`config.mk`:
```
export PLATFORM = asap7
export DESIGN_NAME = reg_bank8
export DESIGN_NICKNAME = d
export VERILOG_FILES = /design/src/rtl/tiny_cpu_pkg.sv /design/src/rtl/reg_bank8_scan_ctrl.sv /design/src/rtl/reg_bank8.sv
export SDC_FILE = /design/constraint.sdc
export NUM_CORES = 1
export LEC_CHECK = 0
export CORE_MARGIN = 1.2
export CORE_UTILIZATION = 50
export CORNER = TC
export DETAILED_ROUTE_END_ITERATION = 16
export DONT_BUFFER_PORTS = 1
export PLACE_DENSITY = 0.68
export REMOVE_ABC_BUFFERS = 1
export SKIP_CTS_REPAIR_TIMING = 1
export SLEW_MARGIN = 0
export SYNTH_ARGS = -nofsm -noshare
export SYNTH_HDL_FRONTEND = slang
export SYNTH_HIERARCHICAL = 1
export SYNTH_MINIMUM_KEEP_SIZE = 0
export SYNTH_SLANG_ARGS = --single-unit
```
`constraint.sdc`:
```
# times in ps, capacitances in fF
create_clock -name Clk -period 490 [get_ports Clk]
set_input_delay 73.5 -clock Clk [delete_from_list [all_inputs] [get_ports Clk]]
set_output_delay 73.5 -clock Clk [all_outputs]
set_load 5 [all_outputs]
```
`src/rtl/tiny_cpu_pkg.sv`:
```
// tiny_cpu_pkg: definitions shared by the Tiny-CPU register bank and its
// scan controller.
//   scan_state_e  - scan controller state encoding (IDLE/SCAN/DONE)
//   REG_COUNT     - number of registers feeding the byte mux
//   SEL_W         - width of the mux select
//   HOLD_W        - width of the scan hold counter
//   SEL_LAST      - last select value visited by a scan
//   addr_onehot() - register-address to one-hot write-enable decode
package tiny_cpu_pkg;

  typedef enum logic [1:0] {
    IDLE = 2'd0,
    SCAN = 2'd1,
    DONE = 2'd2
  } scan_state_e;

  localparam int REG_COUNT = 8;
  localparam int SEL_W     = 3;
  localparam int HOLD_W    = 8;

  localparam logic [SEL_W-1:0] SEL_LAST = SEL_W'(REG_COUNT - 1);

  function automatic logic [REG_COUNT-1:0] addr_onehot(input logic [SEL_W-1:0] addr);
    return REG_COUNT'(1) << addr;
  endfunction

endpackage

```
`src/rtl/reg_bank8_scan_ctrl.sv`:
```
// reg_bank8_scan_ctrl: select register, hold counter and scan FSM for the
// register bank.
//   clk, rst     - clock, asynchronous active-high reset
//   sel_load     - load rd_sel into sel (IDLE only)
//   rd_sel       - direct select value
//   scan_start   - begin a 0..7 select scan (IDLE only, beats sel_load)
//   sel          - registered mux select
//   wr_ready     - high in IDLE; gates the write port of the top level
//   scanning     - high in SCAN
//   scan_done    - high for the single DONE cycle that ends a scan
module reg_bank8_scan_ctrl
  import tiny_cpu_pkg::*;
#(
  parameter int SCAN_HOLD = 1
) (
  input  logic             clk,
  input  logic             rst,
  input  logic             sel_load,
  input  logic [SEL_W-1:0] rd_sel,
  input  logic             scan_start,
  output logic [SEL_W-1:0] sel,
  output logic             wr_ready,
  output logic             scanning,
  output logic             scan_done
);

  localparam logic [HOLD_W-1:0] HOLD_LAST = HOLD_W'(SCAN_HOLD - 1);

  scan_state_e       state, state_n;
  logic [SEL_W-1:0]  sel_n;
  logic [HOLD_W-1:0] hold_cnt, hold_cnt_n;

  always_ff @(posedge clk or posedge rst) begin
    if (rst) begin
      state    <= IDLE;
      sel      <= '0;
      hold_cnt <= '0;
    end else begin
      state    <= state_n;
      sel      <= sel_n;
      hold_cnt <= hold_cnt_n;
    end
  end

  always_comb begin
    state_n    = state;
    sel_n      = sel;
    hold_cnt_n = hold_cnt;
    case (state)
      IDLE: begin
        if (scan_start) begin
          state_n    = SCAN;
          sel_n      = '0;
          hold_cnt_n = '0;
        end else if (sel_load) begin
          sel_n = rd_sel;
        end
      end
      SCAN: begin
        if (hold_cnt == HOLD_LAST) begin
          hold_cnt_n = '0;
          // Sel parks on the last register; the scan ends instead of wrapping.
          if (sel == SEL_LAST) begin
            state_n = DONE;
          end else begin
            sel_n = sel + SEL_W'(1);
          end
        end else begin
          hold_cnt_n = hold_cnt + HOLD_W'(1);
        end
      end
      DONE:    state_n = IDLE;
      default: state_n = IDLE;
    endcase
  end

  // Status outputs are pure state decodes, so they follow reset immediately
  // and never depend combinationally on inputs.
  always_comb begin
    wr_ready  = (state == IDLE);
    scanning  = (state == SCAN);
    scan_done = (state == DONE);
  end

endmodule

```
`src/rtl/reg_bank8.sv`:
```
// reg_bank8: eight-entry register bank driving the Tiny-CPU 8-to-1 byte mux.
//   Clk, Reset        - clock, asynchronous active-high reset
//   WrEn/WrAddr/WrData- write port, accepted when WrEn && WrReady at an edge
//   WrReady           - write port ready (IDLE only)
//   RdSel, SelLoad    - direct load of the mux select
//   ScanStart         - step Sel through 0..7, SCAN_HOLD cycles per value
//   A..H              - register contents, to mux data inputs
//   Sel               - registered mux select
//   Scanning/ScanDone - scan in progress / one-cycle end-of-scan pulse
module reg_bank8
  import tiny_cpu_pkg::*;
#(
  parameter int WIDTH     = 8,
  parameter int SCAN_HOLD = 1
) (
  input  logic             Clk,
  input  logic             Reset,
  input  logic             WrEn,
  input  logic [2:0]       WrAddr,
  input  logic [WIDTH-1:0] WrData,
  output logic             WrReady,
  input  logic [2:0]       RdSel,
  input  logic             SelLoad,
  input  logic             ScanStart,
  output logic [WIDTH-1:0] A,
  output logic [WIDTH-1:0] B,
  output logic [WIDTH-1:0] C,
  output logic [WIDTH-1:0] D,
  output logic [WIDTH-1:0] E,
  output logic [WIDTH-1:0] F,
  output logic [WIDTH-1:0] G,
  output logic [WIDTH-1:0] H,
  output logic [2:0]       Sel,
  output logic             Scanning,
  output logic             ScanDone
);

  logic [WIDTH-1:0]     regs [REG_COUNT];
  logic [REG_COUNT-1:0] wr_sel;
  logic                 wr_fire;

  reg_bank8_scan_ctrl #(
    .SCAN_HOLD (SCAN_HOLD)
  ) u_scan_ctrl (
    .clk        (Clk),
    .rst        (Reset),
    .sel_load   (SelLoad),
    .rd_sel     (RdSel),
    .scan_start (ScanStart),
    .sel        (Sel),
    .wr_ready   (WrReady),
    .scanning   (Scanning),
    .scan_done  (ScanDone)
  );

  // WrReady is high only in IDLE, so a write coinciding with ScanStart
  // still lands, while writes during SCAN/DONE are dropped.
  assign wr_fire = WrEn && WrReady;
  assign wr_sel  = wr_fire ? addr_onehot(WrAddr) : '0;

  always_ff @(posedge Clk or posedge Reset) begin
    if (Reset) begin
      for (int i = 0; i < REG_COUNT; i++) regs[i] <= '0;
    end else begin
      for (int i = 0; i < REG_COUNT; i++) begin
        if (wr_sel[i]) regs[i] <= WrData;
      end
    end
  end

  assign A = regs[0];
  assign B = regs[1];
  assign C = regs[2];
  assign D = regs[3];
  assign E = regs[4];
  assign F = regs[5];
  assign G = regs[6];
  assign H = regs[7];

endmodule
```
==> results of run 1 <==
==> critical path, delay by kind of cell, from the launching register on <==
kind,cells,cell delay (ps)
buffers and inverters,2,80
AND/OR/NAND/NOR,1,55
flip-flops,1,85
==> per-layer routing <==
| metal | track usage, % | vias to the layer above |
|---|---|---|
| M7 | 0 | - |
| M5 | 2.749 | 0 |
| M1 | - | 1347 |
| M2 | 18.08 | 2055 |
| M6 | 0 | 0 |
| M3 | 16.20 | 249 |
| M4 | 4.266 | 69 |
==> cell type report <==
type	count	area [µm²]
inverters	80	3.528
well taps	76	2.216
clock inverters	5	0.3937
multi-input cells	195	21.23
flip-flops and latches	77	29.19
tie cells	77	3.368
fillers	610	46.99
clock buffers	11	1.035
repair buffers	1	0.08748
==> cells by family after synthesis <==
group	Yosys count	share of synthesized area, %
buffers and inverters	100	9.627
AND/OR/NAND/NOR	92	18.21
AO/OA/AOI/OAI	103	19.78
other	2	0.1565
flip-flops	77	52.23
==> power breakdown <==
part	internal [µW]	total (µW)	switching (µW)	leakage [µW]
Combinational	102	307	205	0.0241
Clock	38.4	104	65.6	0.00159
Sequential	265	301	36.7	0.0122
==> sequential cells by signal, summed over array words and instances, names as in the netlist <==
name,count
A,8
B,8
C,8
D,8
E,8
F,8
G,8
H,8
u_scan_ctrl/hold_cnt,8
u_scan_ctrl/sel,3
u_scan_ctrl/state,2
==> worst max-delay path by stage <==
| stage | from | end | slack (ps) | cells after the start |
|---|---|---|---|---|
| 3_3_place_gp | u_scan_ctrl/state[0] | F[0] | 201 | 4 |
| 3_5_place_dp | u_scan_ctrl/state[0] | F[3] | 198 | 4 |
| 5_1_grt | u_scan_ctrl/state[0] | Scanning | 110 | 3 |
| 2_1_floorplan | u_scan_ctrl/state[0] | F[0] | 217 | 4 |
| 6_report | u_scan_ctrl/state[0] | Scanning | 128 | 3 |
| 4_1_cts | u_scan_ctrl/state[0] | Scanning | 127 | 3 |
==> layout by cell type, fill, tap and decap left out <==
cell type,n
AO21x1,15
OA211x2,2
AND3x2,1
BUFx10,1
AND2x2,6
AND4x2,2
BUFx2,9
OR5x1,16
INVx2,2
OA22x2,2
NAND3x2,1
AOI211x1,3
NOR2x1,2
AOI21x1,3
OAI21x1,5
INVx3,4
AND3x4,1
AO221x1,1
INVx1,78
NAND2x2,1
INVx5,1
OR2x2,4
NOR2x2,1
BUFx8,1
OA31x2,1
OR3x1,12
OR4x1,35
NAND2x1,4
AND4x1,2
DFFASRHQNx1,77
AO32x1,1
OA21x2,69
AND5x2,3
AO31x2,1
TIEHIx1,77
AND3x1,1
BUFx3,1
==> through the flow <==
stage / hold slack [ps] / total power [µW] / area, µm²
after global routing: 0.1456 / 737.0 / 61.05
after detailed placement: 60.10 / 616.9 / 59.62
after global placement: 59.38 / 613.3 / 59.62
after floorplan: 57.95 / 587.5 / 57.30
after CTS: 6.300 / 716.6 / 61.05
final: 6.745 / 712.6 / 61.05
==> results.json, run 1 <==
{
  "outcome": "finished, final reports clean",
  "cts_root_buffer": "BUFx2",
  "min_period_ps": 361.8,
  "worst_slack_ps": 128.2,
  "cts_tree": "built",
  "diodes": 0,
  "worst_path_max_delay_cell": "DFFASRHQNx1",
  "instances_no_fill": 522,
  "synthArstFlopShare_pct": 100.0,
  "avgSynthCellArea_um2": 0.1494,
  "synth_cells": 374,
  "crit_path_start_kind": "flop",
  "vias": 3720,
  "avgViaCountPerCell": 7.126,
  "setup_tns_ps": 0,
  "grt_pass1_vias": 3293,
  "nets": 460,
  "coreArea_um2": 108.0,
  "fmax_ghz": 2.764,
  "initial_utilization_pct": 51.73,
  "syn_to_final_growth_pct": 9.236,
  "min_path_type": "in2reg",
  "yosysSeqAreaShare_pct": 52.23,
  "cts_sinks": 77,
  "synth_top_cells_by_area": "DFFASRHQNx1, OA21x2, OR4x1, INVx1, OR5x1",
  "fp.dieW_um": 12.97,
  "synth_most_common_cell": "INVx1",
  "arrival_ps": 288,
  "period_share_pct": 73.83,
  "ff2ff_path_depth": 4,
  "clk_pin_slew_ps": 38,
  "top_layer_used": "M5",
  "maxSlewViolCount": 0,
  "grt_remaining_overflow": 0,
  "wl_per_cell_um": 2.218,
  "drc": 0,
  "synth_top_area_cell": "DFFASRHQNx1",
  "grt_pass1_wl_mm": 1.751,
  "clk_latency_ps": 67,
  "endpoint_kind": "output port",
  "synth.distinct_cells": 34,
  "wl_m4_um": 149,
  "pre_cts_ws_ps": 197.9,
  "worst_pin_slew_ps": 169.2,
  "netlist_area_um2": 55.89,
  "min-delay-start": "WrData[6]",
  "drive_gt1_share_pct": 25.56,
  "final_util_pct": 56.50,
  "setup-violations-final": 0,
  "grt_setup_unrepaired": "false",
  "cap_violations": 0,
  "critPathRequiredTime_ps": 417,
  "drt_pass1_iterations": 2,
  "worst-setup-path-type": "reg2out",
  "ys_top_cells_by_count": "INVx1, DFFASRHQNx1, OA21x2",
  "dp_hpwl_um": 832.5,
  "yosys_warnings": 33,
  "holdPathEnd": "E[6]",
  "cts_buffer_depth": 2,
  "die_area_um2": 168.3,
  "rr_startpoint": "u_scan_ctrl/state[0]",
  "critPathMaxStageDelay_ps": 85,
  "port_buffers": 0,
  "place.gp.congestion": 0.5690,
  "grt_max_degree": 39,
  "cellLeakagePower_uw": 0.03794,
  "maxSlewHeadroom_pct": 47.12,
  "ys.flop_type": "DFFASRHQNx1",
  "cts-htree-levels": 3,
  "skew_ps": 7.035,
  "drt-total-wl_mm": 1.158,
  "io_pins": 89,
  "irDropWorstVdd_uv": 4206,
  "pwr_density_cell_mw_per_mm2": 11670,
  "r2r_slack_ps": 186,
  "place_inst": 506,
  "dr_wl_m3_um": 536,
  "rows": 38,
  "hold_path_depth": 1,
  "cts_buffers": 9,
  "cp_cell_sequence": "INVx1 > NAND2x1 > INVx2",
  "die_h_um": 12.97,
  "ys_ff_latch": 77,
  "finalHoldViolCount": 0,
  "r2r-end": "B[5]",
  "drtIter0Drc": 101,
  "synth_top_area_share_pct": 52.23,
  "path_max_fanout": 11,
  "grt_usage_pct": 8.347,
  "wl_m2_um": 415,
  "ant_nets": 0
}
Note: power is estimated with default switching activity, not from simulation.
==> run 2: changes to the inputs <==
--- a/config.mk
+++ b/config.mk
@@ -5,6 +5,7 @@
 export SDC_FILE = /design/constraint.sdc
 export NUM_CORES = 1
 export LEC_CHECK = 0
+export ABC_AREA = 1
 export CORE_MARGIN = 1.2
 export CORE_UTILIZATION = 50
 export CORNER = TC
==> constraint.sdc (replaced) <==
# times in ps, capacitances in fF
create_clock -name Clk -period 380 [get_ports Clk]
set_input_delay 57 -clock Clk [delete_from_list [all_inputs] [get_ports Clk]]
set_output_delay 57 -clock Clk [all_outputs]
set_load 5 [all_outputs]
==> results.json, run 2 <==
{
  "outcome": "finished, final reports clean",
  "yosysSeqAreaShare_pct": 41.97,
  "skew_ps": 3.247,
  "avgSynthCellArea_um2": 0.1496,
  "worst_pin_slew_ps": 129.2,
  "dr_wl_m3_um": 632,
  "instances_no_fill": 631,
  "netlist_area_um2": 69.55,
  "maxSlewViolCount": 0,
  "io_pins": 89,
  "period_share_pct": 82.18,
  "worst-setup-path-type": "reg2reg",
  "avgViaCountPerCell": 6.583,
  "worst_slack_ps": 67.70,
  "path_max_fanout": 12,
  "wl_m2_um": 485,
  "setup-violations-final": 0,
  "grt_pass1_vias": 3694,
  "layout_common_cells": "DFFASRHQNx1, TIEHIx1, INVx1",
  "grt_usage_pct": 8.133,
  "drtIter0Drc": 112,
  "finalHoldViolCount": 0,
  "die_h_um": 14.19,
  "drt_pass1_iterations": 4,
  "cts_buffers": 9,
  "irDropWorstVdd_uv": 5097,
  "clk_latency_ps": 63,
  "cts-htree-levels": 3,
  "dp_hpwl_um": 914.3,
  "drc": 0,
  "critPathRequiredTime_ps": 425,
  "endpoint_kind": "flop",
  "yosys_warnings": 33,
  "port_buffers": 0,
  "drt-total-wl_mm": 1.338,
  "cap_violations": 0,
  "ys_top_cells_by_count": "DFFASRHQNx1, INVx1, NAND2x1",
  "place_inst": 603,
  "arrival_ps": 357,
  "grt_remaining_overflow": 0,
  "pre_cts_ws_ps": 68.38,
  "cts_sinks": 77,
  "grt_setup_unrepaired": "false",
  "clk_pin_slew_ps": 22,
  "diodes": 0,
  "min_period_ps": 312.3,
  "cts_root_buffer": "BUFx4",
  "rows": 43,
  "wl_per_cell_um": 2.120,
  "place.gp.congestion": 0.5361,
  "maxSlewHeadroom_pct": 59.62,
  "grt_max_degree": 65,
  "fmax_ghz": 3.202,
  "coreArea_um2": 136.0,
  "ys.flop_type": "DFFASRHQNx1",
  "syn_to_final_growth_pct": 8.783,
  "vias": 4154,
  "cts_tree": "built",
  "synth_top_area_share_pct": 41.97,
  "ant_nets": 0,
  "cellLeakagePower_uw": 0.04158,
  "drive_gt1_share_pct": 15.78,
  "fp.dieW_um": 14.19,
  "synth_most_common_cell": "DFFASRHQNx1",
  "wl_m4_um": 149,
  "hold_slack_ps": 4.880,
  "ys_ff_latch": 77,
  "final_util_pct": 55.61,
  "synth_top_cells_by_area": "DFFASRHQNx1, NOR3x1, OAI21x1, NAND3x1, AOI21x1",
  "crit_path_start_kind": "flop",
  "synth.distinct_cells": 29,
  "synth_cells": 465,
  "initial_utilization_pct": 51.12,
  "cts_buffer_depth": 2,
  "die_area_um2": 201.4,
  "pwr_density_cell_mw_per_mm2": 17310,
  "grt_pass1_wl_mm": 2.009,
  "synthArstFlopShare_pct": 100.0,
  "nets": 559,
  "min_path_type": "in2async",
  "synth_top_area_cell": "DFFASRHQNx1"
}
## run 2: cell types whose count changed in the layout (fill, tap and decap cells not counted), moves of 12 or more
cell,before,now
NAND3x1,0,29
NOR3x1,0,33
OA21x2,69,3
OR3x1,12,0
OR5x1,16,0
OR4x1,35,0
NOR2x1,2,46
NAND2x1,4,47
AOI21x1,3,36
INVx2,2,18
OAI21x1,5,45
INVx1,78,60
## run 2: through the flow
stage	area, µm²	power (µW)	setup TNS [ps]
6_report	75.66	1310	0
5_1_grt	75.66	1360	0
4_1_cts	74.78	1312	0
3_5_place_dp	72.97	1153	0
3_3_place_gp	72.97	1144	0
2_1_floorplan	69.49	1079	-1352
## run 2: cell families after synthesis
logic type,count (synthesis),synth area share [%]
AOI/OAI and AO/OA,91,15.07
xor gates and xnor gates,3,0.6918
buffers and inverters,116,11.07
DFF,77,41.97
other,2,0.1258
and+or+nand+nor,176,31.07
## run 2: cell type report
cell class / count / area [µm²]
fillers: 734 / 60.39
multi-input cells: 270 / 32.57
flip-flops and latches: 77 / 29.19
inverters: 86 / 4.374
tie cells: 77 / 3.368
well taps: 86 / 2.508
repair buffers: 19 / 1.837
clock buffers: 14 / 1.648
clock inverters: 2 / 0.1604
## run 2: layer usage
layer | up-vias | global-route usage, % | part of all wire (%)
M5 | 2 | 3.425 | 4.9
M4 | 70 | 3.435 | 11
M7 | - | 0 | 0
M1 | 1513 | - | -
M6 | 0 | 0 | 0.22
M3 | 229 | 15.74 | 47
M2 | 2340 | 17.53 | 36
## run 2: report_power, final
part	switching [µW]	total [µW]	leakage [µW]	internal, µW
Sequential	47.7	444	0.0131	396
Combinational	536	703	0.0262	167
Clock	82.5	163	0.00224	80.6
Total	666	1310	0.0416	643
## run 2: path summary, 6_finish.rpt
path	cells past startpoint	to	startpoint	slack (ps)
min	2	A[7]	Reset	5
max in group asynchronous	2	u_scan_ctrl/hold_cnt[7]	Reset	336
max	6	D[6]	u_scan_ctrl/state[1]	68
min in group Clk	3	u_scan_ctrl/sel[1]	RdSel[1]	10
min reg2reg	1	u_scan_ctrl/hold_cnt[7]	u_scan_ctrl/hold_cnt[7]	64
max reg2reg	6	D[6]	u_scan_ctrl/state[1]	68
## run 2: worst max-delay path: stages (launching register included)
cell	delay, ps
DFFASRHQNx1	84
AND2x2	54
NAND2x1	27
NOR2x2	48
BUFx6f	44
NAND3x1	16
NAND2x1	13
==> run 3: changes to the inputs <==
==> constraint.sdc (replaced) <==
# times in ps, capacitances in fF
create_clock -name Clk -period 290 [get_ports Clk]
set_input_delay 43.5 -clock Clk [delete_from_list [all_inputs] [get_ports Clk]]
set_output_delay 43.5 -clock Clk [all_outputs]
set_load 5 [all_outputs]
==> results.json, run 3 (same netlist as run 2, synthesis figures left out) <==
{
  "outcome": "finished, final reports clean",
  "drt_pass1_iterations": 3,
  "cts_buffer_depth": 2,
  "cts_sinks": 77,
  "cts-htree-levels": 3,
  "wl_m2_um": 480,
  "min_period_ps": 265.7,
  "grt_setup_unrepaired": "false",
  "grt_max_degree": 42,
  "critPathMaxStageDelay_ps": 62,
  "period_share_pct": 91.64,
  "maxSlewViolCount": 0,
  "coreArea_um2": 136.0,
  "die_h_um": 14.19,
  "cts_root_buffer": "BUFx4",
  "path_max_fanout": 32,
  "port_buffers": 0,
  "io_pins": 89,
  "ant_nets": 0,
  "wl_per_cell_um": 2.041,
  "critPathMostFrequentCell": "NAND2x1",
  "diodes": 0,
  "maxSlewHeadroom_pct": 64.47,
  "setup_tns_ps": 0,
  "p_switching_uw": 879.7,
  "power_frac_seq_pct": 33.9,
  "irDropWorstVdd_uv": 6539,
  "avgViaCountPerCell": 6.382,
  "endpoint_kind": "flop",
  "fp.dieW_um": 14.19,
  "dr_wl_m3_um": 601,
  "vias": 4078,
  "finalPower_uw": 1705,
  "layout_common_cells": "DFFASRHQNx1, TIEHIx1, INVx1",
  "fmax_ghz": 3.763,
  "min_path_type": "in2reg",
  "clkPwrFrac_pct": 11.8,
  "grt_usage_pct": 8.228,
  "rows": 43,
  "combinationalPowerShare_pct": 54.3,
  "grt_pass1_vias": 3788,
  "drive_gt1_share_pct": 17.00,
  "cts_buffers": 9,
  "crit_path_start_kind": "flop",
  "clk_pin_slew_ps": 25,
  "n_fill_cell": 702,
  "worst_pin_slew_ps": 113.7,
  "die_area_um2": 201.4,
  "cap_violations": 0,
  "place.gp.congestion": 0.5494,
  "p_sw_share_pct": 51.59,
  "drc": 0,
  "cts_tree": "built",
  "grt_pass1_wl_mm": 2.028,
  "path_buf_inv": 1,
  "pwr_density_cell_mw_per_mm2": 22410,
  "initial_utilization_pct": 51.12,
  "nets": 567,
  "critPathTopFamily": "simple AND/OR/NAND/NOR gates",
  "worst-setup-path-type": "reg2reg",
  "worst_path_max_delay_cell": "DFFASRHQNx1",
  "dp_hpwl_um": 925.3,
  "cellLeakagePower_uw": 0.04196,
  "arrival_ps": 312,
  "grt_remaining_overflow": 0,
  "finalHoldViolCount": 0,
  "drtIter0Drc": 65,
  "clk_latency_ps": 64,
  "skew_ps": 3.951,
  "p_int_uw": 825.5,
  "syn_to_final_growth_pct": 9.391,
  "drt-total-wl_mm": 1.304,
  "setup-violations-final": 0,
  "wl_m4_um": 152,
  "critPathRequiredTime_ps": 336,
  "cp_cell_sequence": "AND2x2 > NAND2x1 > NOR2x2 > BUFx6f > NAND3x1 > NAND2x1"
}
-- run 3: worst paths after layout --
path	startpoint	to	slack, ps	depth (start not counted)
worst max-delay path	u_scan_ctrl/state[1]	A[5]	24	6
worst min-delay path	RdSel[1]	u_scan_ctrl/sel[1]	11	4
worst max register to register	u_scan_ctrl/state[1]	A[5]	24	6
worst min register to register	u_scan_ctrl/hold_cnt[7]	u_scan_ctrl/hold_cnt[7]	63	1
max in group asynchronous	Reset	C[0]	193	4
min in group asynchronous	Reset	A[6]	12	3
-- run 3: per-stage QoR --
stage          hold WS (ps)  setup WS, ps  util, %  cells  area, µm²
2_1_floorplan         49.11        -132.2        -    510      69.49
3_3_place_gp          52.38         33.39    53.85    607      73.26
3_5_place_dp          52.39         24.00    53.85    607      73.26
4_1_cts              -21.10         26.72    55.06    623      74.91
5_1_grt               6.394         15.72    55.92    639      76.08
6_report              10.63         24.25    55.92    639      76.08
-- run 3: layout make-up --
cell class	count	area (µm²)	share of cell area (%)
flip-flops and latches	77	29.19	38.37
tie cells	77	3.368	4.427
repair buffers	27	2.420	3.181
well taps	86	2.508	3.296
clock buffers	12	1.268	1.667
multi-input cells	270	32.57	42.81
inverters	86	4.374	5.749
clock inverters	4	0.3791	0.4983
-- run 3: metal layers --
layer / part of all wire [%] / vias to the layer above / global-route usage, %
M1: - / 1528 / -
M2: 37 / 2298 / 17.40
M3: 46 / 192 / 15.49
M4: 12 / 60 / 4.233
M5: 5.3 / 0 / 3.612
M6: 0 / 0 / 0
M7: 0 / - / 0
-- run 3: power groups by stage --
| stage | clock [µW] | combinational, µW | sequential [µW] |
|---|---|---|---|
| after floorplan | 0 | 822 | 592 |
| after global placement | 0 | 913 | 588 |
| after detailed placement | 0 | 923 | 589 |
| after CTS | 204 | 925 | 579 |
| after global routing | 216 | 973 | 586 |
| final | 201 | 926 | 578 |
-- run 3: worst register-to-register path, stage delays in order (launching register included) --
cell	delay [ps]
DFFASRHQNx1	62
AND2x2	47
NAND2x1	28
NOR2x2	15
BUFx6f	46
NAND3x1	35
NAND2x1	16
